### src/rtl/vga_line_fetch_if.sv
// Memory read port of the line fetcher: single outstanding word request with same-cycle data on ack.
interface vga_line_fetch_if #(
  parameter int unsigned C_addr_bits = 20
);
  logic [C_addr_bits-1:0] mem_addr;
  logic                   mem_req;
  logic                   mem_ack;
  logic [31:0]            mem_data;

  // Fetcher side: drives the request and address, receives ack and data.
  modport master (
    output mem_addr,
    output mem_req,
    input  mem_ack,
    input  mem_data
  );

  // Memory side: observes the request, returns ack and data.
  modport slave (
    input  mem_addr,
    input  mem_req,
    output mem_ack,
    output mem_data
  );
endinterface

### src/rtl/vga_line_fetch.sv
// Line fetcher: prefetches 24-bit pixel words from memory into a show-ahead FIFO,
// pops them at the pixel rate, and rewinds on frame start or on a line replay.
module vga_line_fetch #(
  parameter int unsigned C_resolution_x = 640,
  parameter int unsigned C_resolution_y = 480,
  parameter int unsigned C_addr_bits    = 20,
  parameter int unsigned C_base_addr    = 0,
  parameter int unsigned C_fifo_bits    = 4,
  parameter int unsigned C_dbl_y        = 0
) (
  input  logic             clk_pixel,
  input  logic             rst_n,
  input  logic             clk_pixel_ena,
  input  logic             fetch_next,
  input  logic             line_repeat,
  input  logic             vga_vblank,
  output logic [7:0]       red_byte,
  output logic [7:0]       green_byte,
  output logic [7:0]       blue_byte,
  output logic             underflow,
  vga_line_fetch_if.master mem
);

  localparam int unsigned AW    = C_addr_bits;
  localparam int unsigned FB    = C_fifo_bits;
  localparam int unsigned DEPTH = 2 ** FB;
  localparam int unsigned XW    = (C_resolution_x > 1) ? $clog2(C_resolution_x) : 1;

  localparam logic [AW-1:0] BASE     = AW'(C_base_addr);
  localparam logic [AW-1:0] END_ADDR = AW'(C_base_addr + C_resolution_x * C_resolution_y);
  localparam logic [AW-1:0] LINE_LEN = AW'(C_resolution_x);
  localparam logic [XW-1:0] X_LAST   = XW'(C_resolution_x - 1);
  localparam bit            DBL_EN   = (C_dbl_y != 0);

  typedef enum logic [1:0] {
    IDLE    = 2'd0,
    REQ     = 2'd1,
    DISCARD = 2'd2
  } state_t;

  state_t state;
  state_t state_nxt;

  logic          req_nxt;
  logic [AW-1:0] addr_nxt;

  logic [23:0]   fifo_mem [DEPTH];
  logic [FB-1:0] wr_ptr;
  logic [FB-1:0] rd_ptr;
  logic [FB:0]   count;
  logic [23:0]   last_pix;
  logic [23:0]   head;

  logic [AW-1:0] fetch_addr;
  logic [AW-1:0] cur_line_start;
  logic [AW-1:0] last_line_start;
  logic [XW-1:0] x_cnt;

  logic vblank_q;
  logic repeat_q;

  logic vblank_rise;
  logic repeat_rise;
  logic flush;
  logic fifo_empty;
  logic pop_try;
  logic pop;
  logic push;
  logic occ_ok;
  logic addr_ok;
  logic can_fetch;
  logic unused_ok;

  // Edge qualification: vblank wins over a simultaneous replay request.
  assign vblank_rise = vga_vblank & ~vblank_q;
  assign repeat_rise = DBL_EN & line_repeat & ~repeat_q & ~vblank_rise;
  assign flush       = vblank_rise | repeat_rise;

  // Consumer side: attempted pops always count, real pops only when data is present.
  assign fifo_empty = (count == '0);
  assign pop_try    = fetch_next & clk_pixel_ena;
  assign pop        = pop_try & ~fifo_empty;

  // Producer side: a word returned during a flush or for a discarded request is dropped.
  assign push = (state == REQ) & mem.mem_ack & ~flush;

  // Request gating: room for the word, still inside the frame, not rewinding.
  assign occ_ok    = (({1'b0, count} + (FB+2)'(state != IDLE)) < (FB+2)'(DEPTH));
  assign addr_ok   = (fetch_addr < END_ADDR);
  assign can_fetch = occ_ok & addr_ok & ~flush;

  // Alpha byte of the memory word carries nothing for this block.
  assign unused_ok = &{1'b0, mem.mem_data[31:24]};

  // Edge-detector history, sampled every pixel clock regardless of enable.
  always_ff @(posedge clk_pixel or negedge rst_n) begin
    if (!rst_n) begin
      vblank_q <= 1'b0;
      repeat_q <= 1'b0;
    end else begin
      vblank_q <= vga_vblank;
      repeat_q <= line_repeat;
    end
  end

  // Fetch FSM state register plus registered request outputs.
  always_ff @(posedge clk_pixel or negedge rst_n) begin
    if (!rst_n) begin
      state        <= IDLE;
      mem.mem_req  <= 1'b0;
      mem.mem_addr <= BASE;
    end else begin
      state        <= state_nxt;
      mem.mem_req  <= req_nxt;
      mem.mem_addr <= addr_nxt;
    end
  end

  // Fetch FSM next state: a flush while waiting turns the request into a discard.
  always_comb begin
    state_nxt = state;
    unique case (state)
      IDLE: begin
        if (can_fetch) begin
          state_nxt = REQ;
        end
      end
      REQ: begin
        if (mem.mem_ack) begin
          state_nxt = IDLE;
        end else if (flush) begin
          state_nxt = DISCARD;
        end
      end
      DISCARD: begin
        if (mem.mem_ack) begin
          state_nxt = IDLE;
        end
      end
      default: state_nxt = IDLE;
    endcase
  end

  // Fetch FSM outputs: address is captured on request launch and held until ack.
  always_comb begin
    req_nxt  = (state_nxt != IDLE);
    addr_nxt = mem.mem_addr;
    if ((state == IDLE) && (state_nxt == REQ)) begin
      addr_nxt = fetch_addr;
    end
  end

  // FIFO pointers and occupancy; a flush empties it in one cycle.
  always_ff @(posedge clk_pixel or negedge rst_n) begin
    if (!rst_n) begin
      wr_ptr <= '0;
      rd_ptr <= '0;
      count  <= '0;
    end else if (flush) begin
      rd_ptr <= wr_ptr;
      count  <= '0;
    end else begin
      if (push) begin
        wr_ptr <= wr_ptr + FB'(1);
      end
      if (pop) begin
        rd_ptr <= rd_ptr + FB'(1);
      end
      if (push && !pop) begin
        count <= count + (FB+1)'(1);
      end else if (pop && !push) begin
        count <= count - (FB+1)'(1);
      end
    end
  end

  // FIFO storage; contents are only observed while occupancy is non-zero.
  always_ff @(posedge clk_pixel) begin
    if (push) begin
      fifo_mem[wr_ptr] <= mem.mem_data[23:0];
    end
  end

  // Last popped pixel (shown while empty) and sticky underflow.
  always_ff @(posedge clk_pixel or negedge rst_n) begin
    if (!rst_n) begin
      last_pix  <= '0;
      underflow <= 1'b0;
    end else begin
      if (pop) begin
        last_pix <= fifo_mem[rd_ptr];
      end
      if (pop_try && fifo_empty) begin
        underflow <= 1'b1;
      end
    end
  end

  // Consume counters: pixel position and start addresses of the current and previous line.
  always_ff @(posedge clk_pixel or negedge rst_n) begin
    if (!rst_n) begin
      x_cnt           <= '0;
      cur_line_start  <= BASE;
      last_line_start <= BASE;
    end else if (vblank_rise) begin
      x_cnt           <= '0;
      cur_line_start  <= BASE;
      last_line_start <= BASE;
    end else begin
      if (pop_try) begin
        if (x_cnt == X_LAST) begin
          x_cnt           <= '0;
          last_line_start <= cur_line_start;
          cur_line_start  <= cur_line_start + LINE_LEN;
        end else begin
          x_cnt <= x_cnt + XW'(1);
        end
      end
      if (repeat_rise) begin
        cur_line_start <= last_line_start;
      end
    end
  end

  // Next word address to fetch; rewinds on flush, advances only on accepted words.
  always_ff @(posedge clk_pixel or negedge rst_n) begin
    if (!rst_n) begin
      fetch_addr <= BASE;
    end else if (vblank_rise) begin
      fetch_addr <= BASE;
    end else if (repeat_rise) begin
      fetch_addr <= last_line_start;
    end else if (push) begin
      fetch_addr <= fetch_addr + AW'(1);
    end
  end

  // Show-ahead pixel: FIFO head when available, otherwise hold the last popped value.
  always_comb begin
    head = last_pix;
    if (!fifo_empty) begin
      head = fifo_mem[rd_ptr];
    end
  end

  assign red_byte   = head[23:16];
  assign green_byte = head[15:8];
  assign blue_byte  = head[7:0];

endmodule

### src/flat_wrapper.sv
// flat-port wrapper written by rule: the top's interface ports become plain ports
module vga_line_fetch_flat 
#(
  parameter int unsigned C_resolution_x = 640,
  parameter int unsigned C_resolution_y = 480,
  parameter int unsigned C_addr_bits    = 20,
  parameter int unsigned C_base_addr    = 0,
  parameter int unsigned C_fifo_bits    = 4,
  parameter int unsigned C_dbl_y        = 0
)
  (clk_pixel, rst_n, clk_pixel_ena, fetch_next, line_repeat, vga_vblank, red_byte, green_byte, blue_byte, underflow, mem_mem_addr, mem_mem_req, mem_mem_ack, mem_mem_data);
  vga_line_fetch_if #(.C_addr_bits(C_addr_bits)) mem_i ();
  input  logic clk_pixel;
  input  logic rst_n;
  input  logic clk_pixel_ena;
  input  logic fetch_next;
  input  logic line_repeat;
  input  logic vga_vblank;
  output logic [7:0] red_byte;
  output logic [7:0] green_byte;
  output logic [7:0] blue_byte;
  output logic underflow;
  output wire logic [$bits(mem_i.mem_addr)-1:0] mem_mem_addr;
  output wire logic [$bits(mem_i.mem_req)-1:0] mem_mem_req;
  input wire logic [$bits(mem_i.mem_ack)-1:0] mem_mem_ack;
  input wire logic [$bits(mem_i.mem_data)-1:0] mem_mem_data;
  assign mem_mem_addr = mem_i.mem_addr;
  assign mem_mem_req = mem_i.mem_req;
  assign mem_i.mem_ack = mem_mem_ack;
  assign mem_i.mem_data = mem_mem_data;
  vga_line_fetch #(.C_resolution_x(C_resolution_x), .C_resolution_y(C_resolution_y), .C_addr_bits(C_addr_bits), .C_base_addr(C_base_addr), .C_fifo_bits(C_fifo_bits), .C_dbl_y(C_dbl_y)) u_core (.clk_pixel(clk_pixel), .rst_n(rst_n), .clk_pixel_ena(clk_pixel_ena), .fetch_next(fetch_next), .line_repeat(line_repeat), .vga_vblank(vga_vblank), .red_byte(red_byte), .green_byte(green_byte), .blue_byte(blue_byte), .underflow(underflow), .mem(mem_i));
endmodule
### config.mk
export PLATFORM = ihp-sg13g2
export DESIGN_NAME = vga_line_fetch_flat
export DESIGN_NICKNAME = d
export VERILOG_FILES = /design/src/rtl/vga_line_fetch_if.sv /design/src/rtl/vga_line_fetch.sv /design/src/flat_wrapper.sv
export SDC_FILE = /design/constraint.sdc
export NUM_CORES = 1
export LEC_CHECK = 0
export ABC_CLOCK_PERIOD_IN_PS = 3900
export BUFFER_PORTS_ARGS = -buffer_cell sg13g2_buf_4
export CORE_UTILIZATION = 50
export DETAILED_ROUTE_END_ITERATION = 8
export GPL_TIMING_DRIVEN = 0
export PLACE_DENSITY = 0.69
export REMOVE_ABC_BUFFERS = 1
export SYNTH_ARGS = -nofsm -noshare
export SYNTH_HDL_FRONTEND = slang
export SYNTH_SLANG_ARGS = --single-unit
### constraint.sdc
create_clock -name clk_pixel -period 3.9 [get_ports clk_pixel]
set_input_delay 0.78 -clock clk_pixel [delete_from_list [all_inputs] [get_ports clk_pixel]]
set_output_delay 0.78 -clock clk_pixel [all_outputs]
set_load 0.01 [all_outputs]
==> results.sh <==
export IMPL_status="finished with violations"
export IMPL_violations="max-fanout violations"
export IMPL_fill_cells=3761
export IMPL_die_area_um2=101000
export IMPL_clock_latency_ps=320
export IMPL_ioPinCount=85
export IMPL_max_freq_ghz=0.293
export IMPL_dr_pass1_iters=5
export IMPL_cts_buffers=76
export IMPL_layout_cells_non_filler=2271
export IMPL_cp_start_kind="flop"
export IMPL_reg2reg_from="u_core.vblank_q$_DFF_PN0_"
export IMPL_cts_tree="built"
export IMPL_start_util_pct=50.6
export IMPL_wirelength_um=82500
export IMPL_min_from="u_core.last_pix[11]$_DFFE_PN0P_"
export IMPL_syn_area_um2=39900
export IMPL_setup_tns_ps=0
export IMPL_worst_slew_pin_slew_ps=491
export IMPL_cp_cell_sequence="buf_1, buf_1, buf_1, nand3_1, buf_1, buf_1, o21ai_1, nor3_1, a22oi_1, a21oi_1, buf_4"
export IMPL_synthCells=1686
export IMPL_finalSetupViolations=0
export IMPL_cp_arrival_ps=2630
export IMPL_period_share_pct=87.4
export IMPL_postRouteAntennaNets=0
export IMPL_holdWs_ps=281
export IMPL_fin_skew_ps=10.3
export IMPL_synthDominantCellAreaShare_pct=57.2
export IMPL_required_ps=3120
export IMPL_drv_fanout=1
export IMPL_metal3_length_um=38500
export IMPL_synth_warning_count=1
export IMPL_synth_area_top_cells="dfrbpq_1 57%, mux2_1 22%, mux4_1 3.8%, o21ai_1 2.2%, nor2_1 1.9%"
export IMPL_post_cts_resized=0
export IMPL_diodes=0
export IMPL_powerDensity_nw_per_um2=404
export IMPL_postCtsHoldBufs=0
export IMPL_cts_root_buf="buf_16"
export IMPL_holdCritPathClass="reg -> reg"
export IMPL_final_max_slew_viol_count=0
export IMPL_crit_type="reg -> out"
export IMPL_n_tap_cell=0
export IMPL_critPathMaxStageDelay_ps=310
export IMPL_max_cap_viol_count=0
export IMPL_total_leakage_power_nw=2340
export IMPL_coreArea_um2=78800
export IMPL_path_clk_slew_ps=30
export IMPL_via_count=14106
export IMPL_dpl_cell_area_um2=43300
export IMPL_grt_pass1_wl_um=121000
export IMPL_period_minus_slack_ps=3410
export IMPL_cts_htree_levels=4
export IMPL_grt_pass1_vias=14953
export IMPL_die_h_um=317
export IMPL_metal4_length_um=2730
export IMPL_hold_path_depth=2
export IMPL_grt_max_degree=17
export IMPL_r2r_end="u_core.fifo_mem[2][23]$_DFFE_PP_"
export IMPL_grt_ovfl_total=0
export IMPL_relSlewSlack_pct=80.4
export IMPL_rsz0062_at_grt="no"
export IMPL_area_growth_pct=17.9
export IMPL_crit_start="u_core.rd_ptr[2]$_DFFE_PN0P_"
export IMPL_cts_sinks=466
export IMPL_post_drt_via_cell_ratio=6.21
export IMPL_fin_ws_ps=492
export IMPL_rows=74
export IMPL_hold_viol=0
export IMPL_dp_hpwl_um=59600
export IMPL_ir_worst_vdd_mv=5.46
export IMPL_design_area_um2=47000
export IMPL_synthDistinctLibCells=36
export IMPL_critPathMaxFanout=8
export IMPL_crit_top_cell="buf_1"
export IMPL_yosysSeqAreaShare_pct=57.2
export IMPL_finalWeightedCongestion=0.472
export IMPL_place_ws_ps=547
export IMPL_synth_seq_cells=466
export IMPL_metal2_length_um=41200
export IMPL_dp_cells=2189
export IMPL_layout_nets=2306
export IMPL_cts_post_setup_buffers_inserted=0
export IMPL_portBuffers=75
export IMPL_holdPathEnd="u_core.last_pix[11]$_DFFE_PN0P_"
export IMPL_clockBufferDepth=3
export IMPL_dr_first_iter_drc_count=830
export IMPL_r2r_setup_slack_ps=1270
export IMPL_antenna_found_initial=0
export IMPL_postSynthAreaPerCell_um2=23.7
export IMPL_path_delay_family="buffers and inverters"
export IMPL_worst_setup_path_end_kind="primary output"
export IMPL_path_buf_inv=6
export IMPL_drcViolationCount=0
export IMPL_avgRoutedWirePerCell_um=36.3
export IMPL_die_width_um=317
export IMPL_synth_top_cell_by_area="dfrbpq_1"
export IMPL_worstRegToRegCells=12
export IMPL_drive_gt1_share_pct=7.22
export IMPL_slowest_stage="buf_1"
export IMPL_grtUsageTotal_pct=10.6
layout make-up:
class / count / area (um^2) / share of cell area [%]
clock buffer: 82 / 3720 / 7.91
multi-input combinational: 1016 / 14800 / 31.6
sequential: 466 / 22800 / 48.5
tie: 384 / 2790 / 5.92
inverter: 12 / 65.3 / 0.139
timing repair buffer: 311 / 2800 / 5.95
through the flow:
| step | util, % | power [mW] |
|---|---|---|
| after floorplan | - | 13.1 |
| after global placement | 52.8 | 14.8 |
| after detailed placement | 55.0 | 14.5 |
| after CTS | 59.7 | 19.0 |
| after global routing | 59.7 | 19.7 |
| final | 59.7 | 19.0 |
routing by layer:
metal | vias to the layer above | part of all wire, % | GRT usage, %
Metal5 | - | 0.034 | 0
Metal4 | 6 | 3.3 | 0.455
Metal3 | 312 | 47 | 17.7
Metal2 | 6650 | 50 | 25.0
Metal1 | 7138 | - | -
sequential cells by signal (all words and copies together) (netlist names):
register and count:
u_core.mem.mem_req 1, u_core.count 5, u_core.underflow 1, u_core.fifo_mem 384
u_core.last_pix 24, u_core.rd_ptr 4, u_core.state 2, u_core.fetch_addr 20
u_core.vblank_q 1, u_core.wr_ptr 4, u_core.mem.mem_addr 20
cells by family after synthesis:
family	Yosys count	synth area share [%]
xor+xnor	32	1.16
other cells	1	0.0182
mux	518	25.6
buf+inv	203	5.54
flops	466	57.2
simple gates	281	5.98
compound gates	185	4.51
report_power, final:
group	total, mW	switching [mW]	internal, mW
Combinational	5.01	2.39	2.63
Clock	4.55	1.50	3.05
Sequential	9.43	0.583	8.85
tightest hold or removal path, stage by stage, from the launching register on:
cell and delay [ps]:
dfrbpq_1 170, nand2_1 30, o21ai_1 40
worst max path at each step:
stage,to,depth (start not counted)
after floorplan,blue_byte[1],5
after global placement,blue_byte[1],6
after detailed placement,u_core.fifo_mem[2][0]$_DFFE_PP_,13
after CTS,red_byte[5],11
after global routing,blue_byte[2],11
final,red_byte[5],11
synthesized netlist by cell type:
| cell type | instances |
|---|---|
| mux2_1 | 478 |
| dfrbpq_1 | 466 |
| nor2_1 | 106 |
| buf_1 | 98 |
| o21ai_1 | 95 |
| nand2_1 | 49 |
| a22oi_1 | 44 |
| mux4_1 | 40 |
| a21oi_1 | 38 |
| buf_2 | 38 |
| nand2b_1 | 38 |
| buf_4 | 35 |
| nor2b_1 | 17 |
| xor2_1 | 17 |
| buf_8 | 15 |
| nand3_1 | 15 |
| xnor2_1 | 15 |
| nor3_1 | 14 |
| inv_1 | 12 |
| a221oi_1 | 7 |
| nor4_1 | 7 |
| and2_1 | 6 |
| buf_16 | 5 |
| nand3b_1 | 5 |
| nand4_1 | 5 |
| or2_1 | 5 |
| and4_1 | 3 |
| or3_1 | 3 |
| nor3_2 | 2 |
| nor4_2 | 2 |
| a21o_1 | 1 |
| and2_2 | 1 |
| and3_1 | 1 |
| nor2_2 | 1 |
| nor2b_2 | 1 |
| tiehi | 1 |
layout by cell type, fill, tap and decap left out, types with 5 or more instances in the layout:
| cell | instances |
|---|---|
| buf_16 | 82 |
| o21ai_1 | 95 |
| nor2_1 | 106 |
| a22oi_1 | 44 |
| buf_4 | 75 |
| nor2b_1 | 17 |
| nand2_1 | 49 |
| nand2b_1 | 38 |
| a21oi_1 | 38 |
| or2_1 | 5 |
| nor3_1 | 14 |
| mux4_1 | 40 |
| a221oi_1 | 7 |
| inv_1 | 12 |
| xnor2_1 | 15 |
| nand4_1 | 5 |
| mux2_1 | 478 |
| and2_1 | 6 |
| nor4_1 | 7 |
| nand3_1 | 15 |
| nand3b_1 | 5 |
| dfrbpq_1 | 466 |
| buf_1 | 236 |
| tiehi | 384 |
| xor2_1 | 17 |
Note: power is estimated with default switching activity, not from simulation.
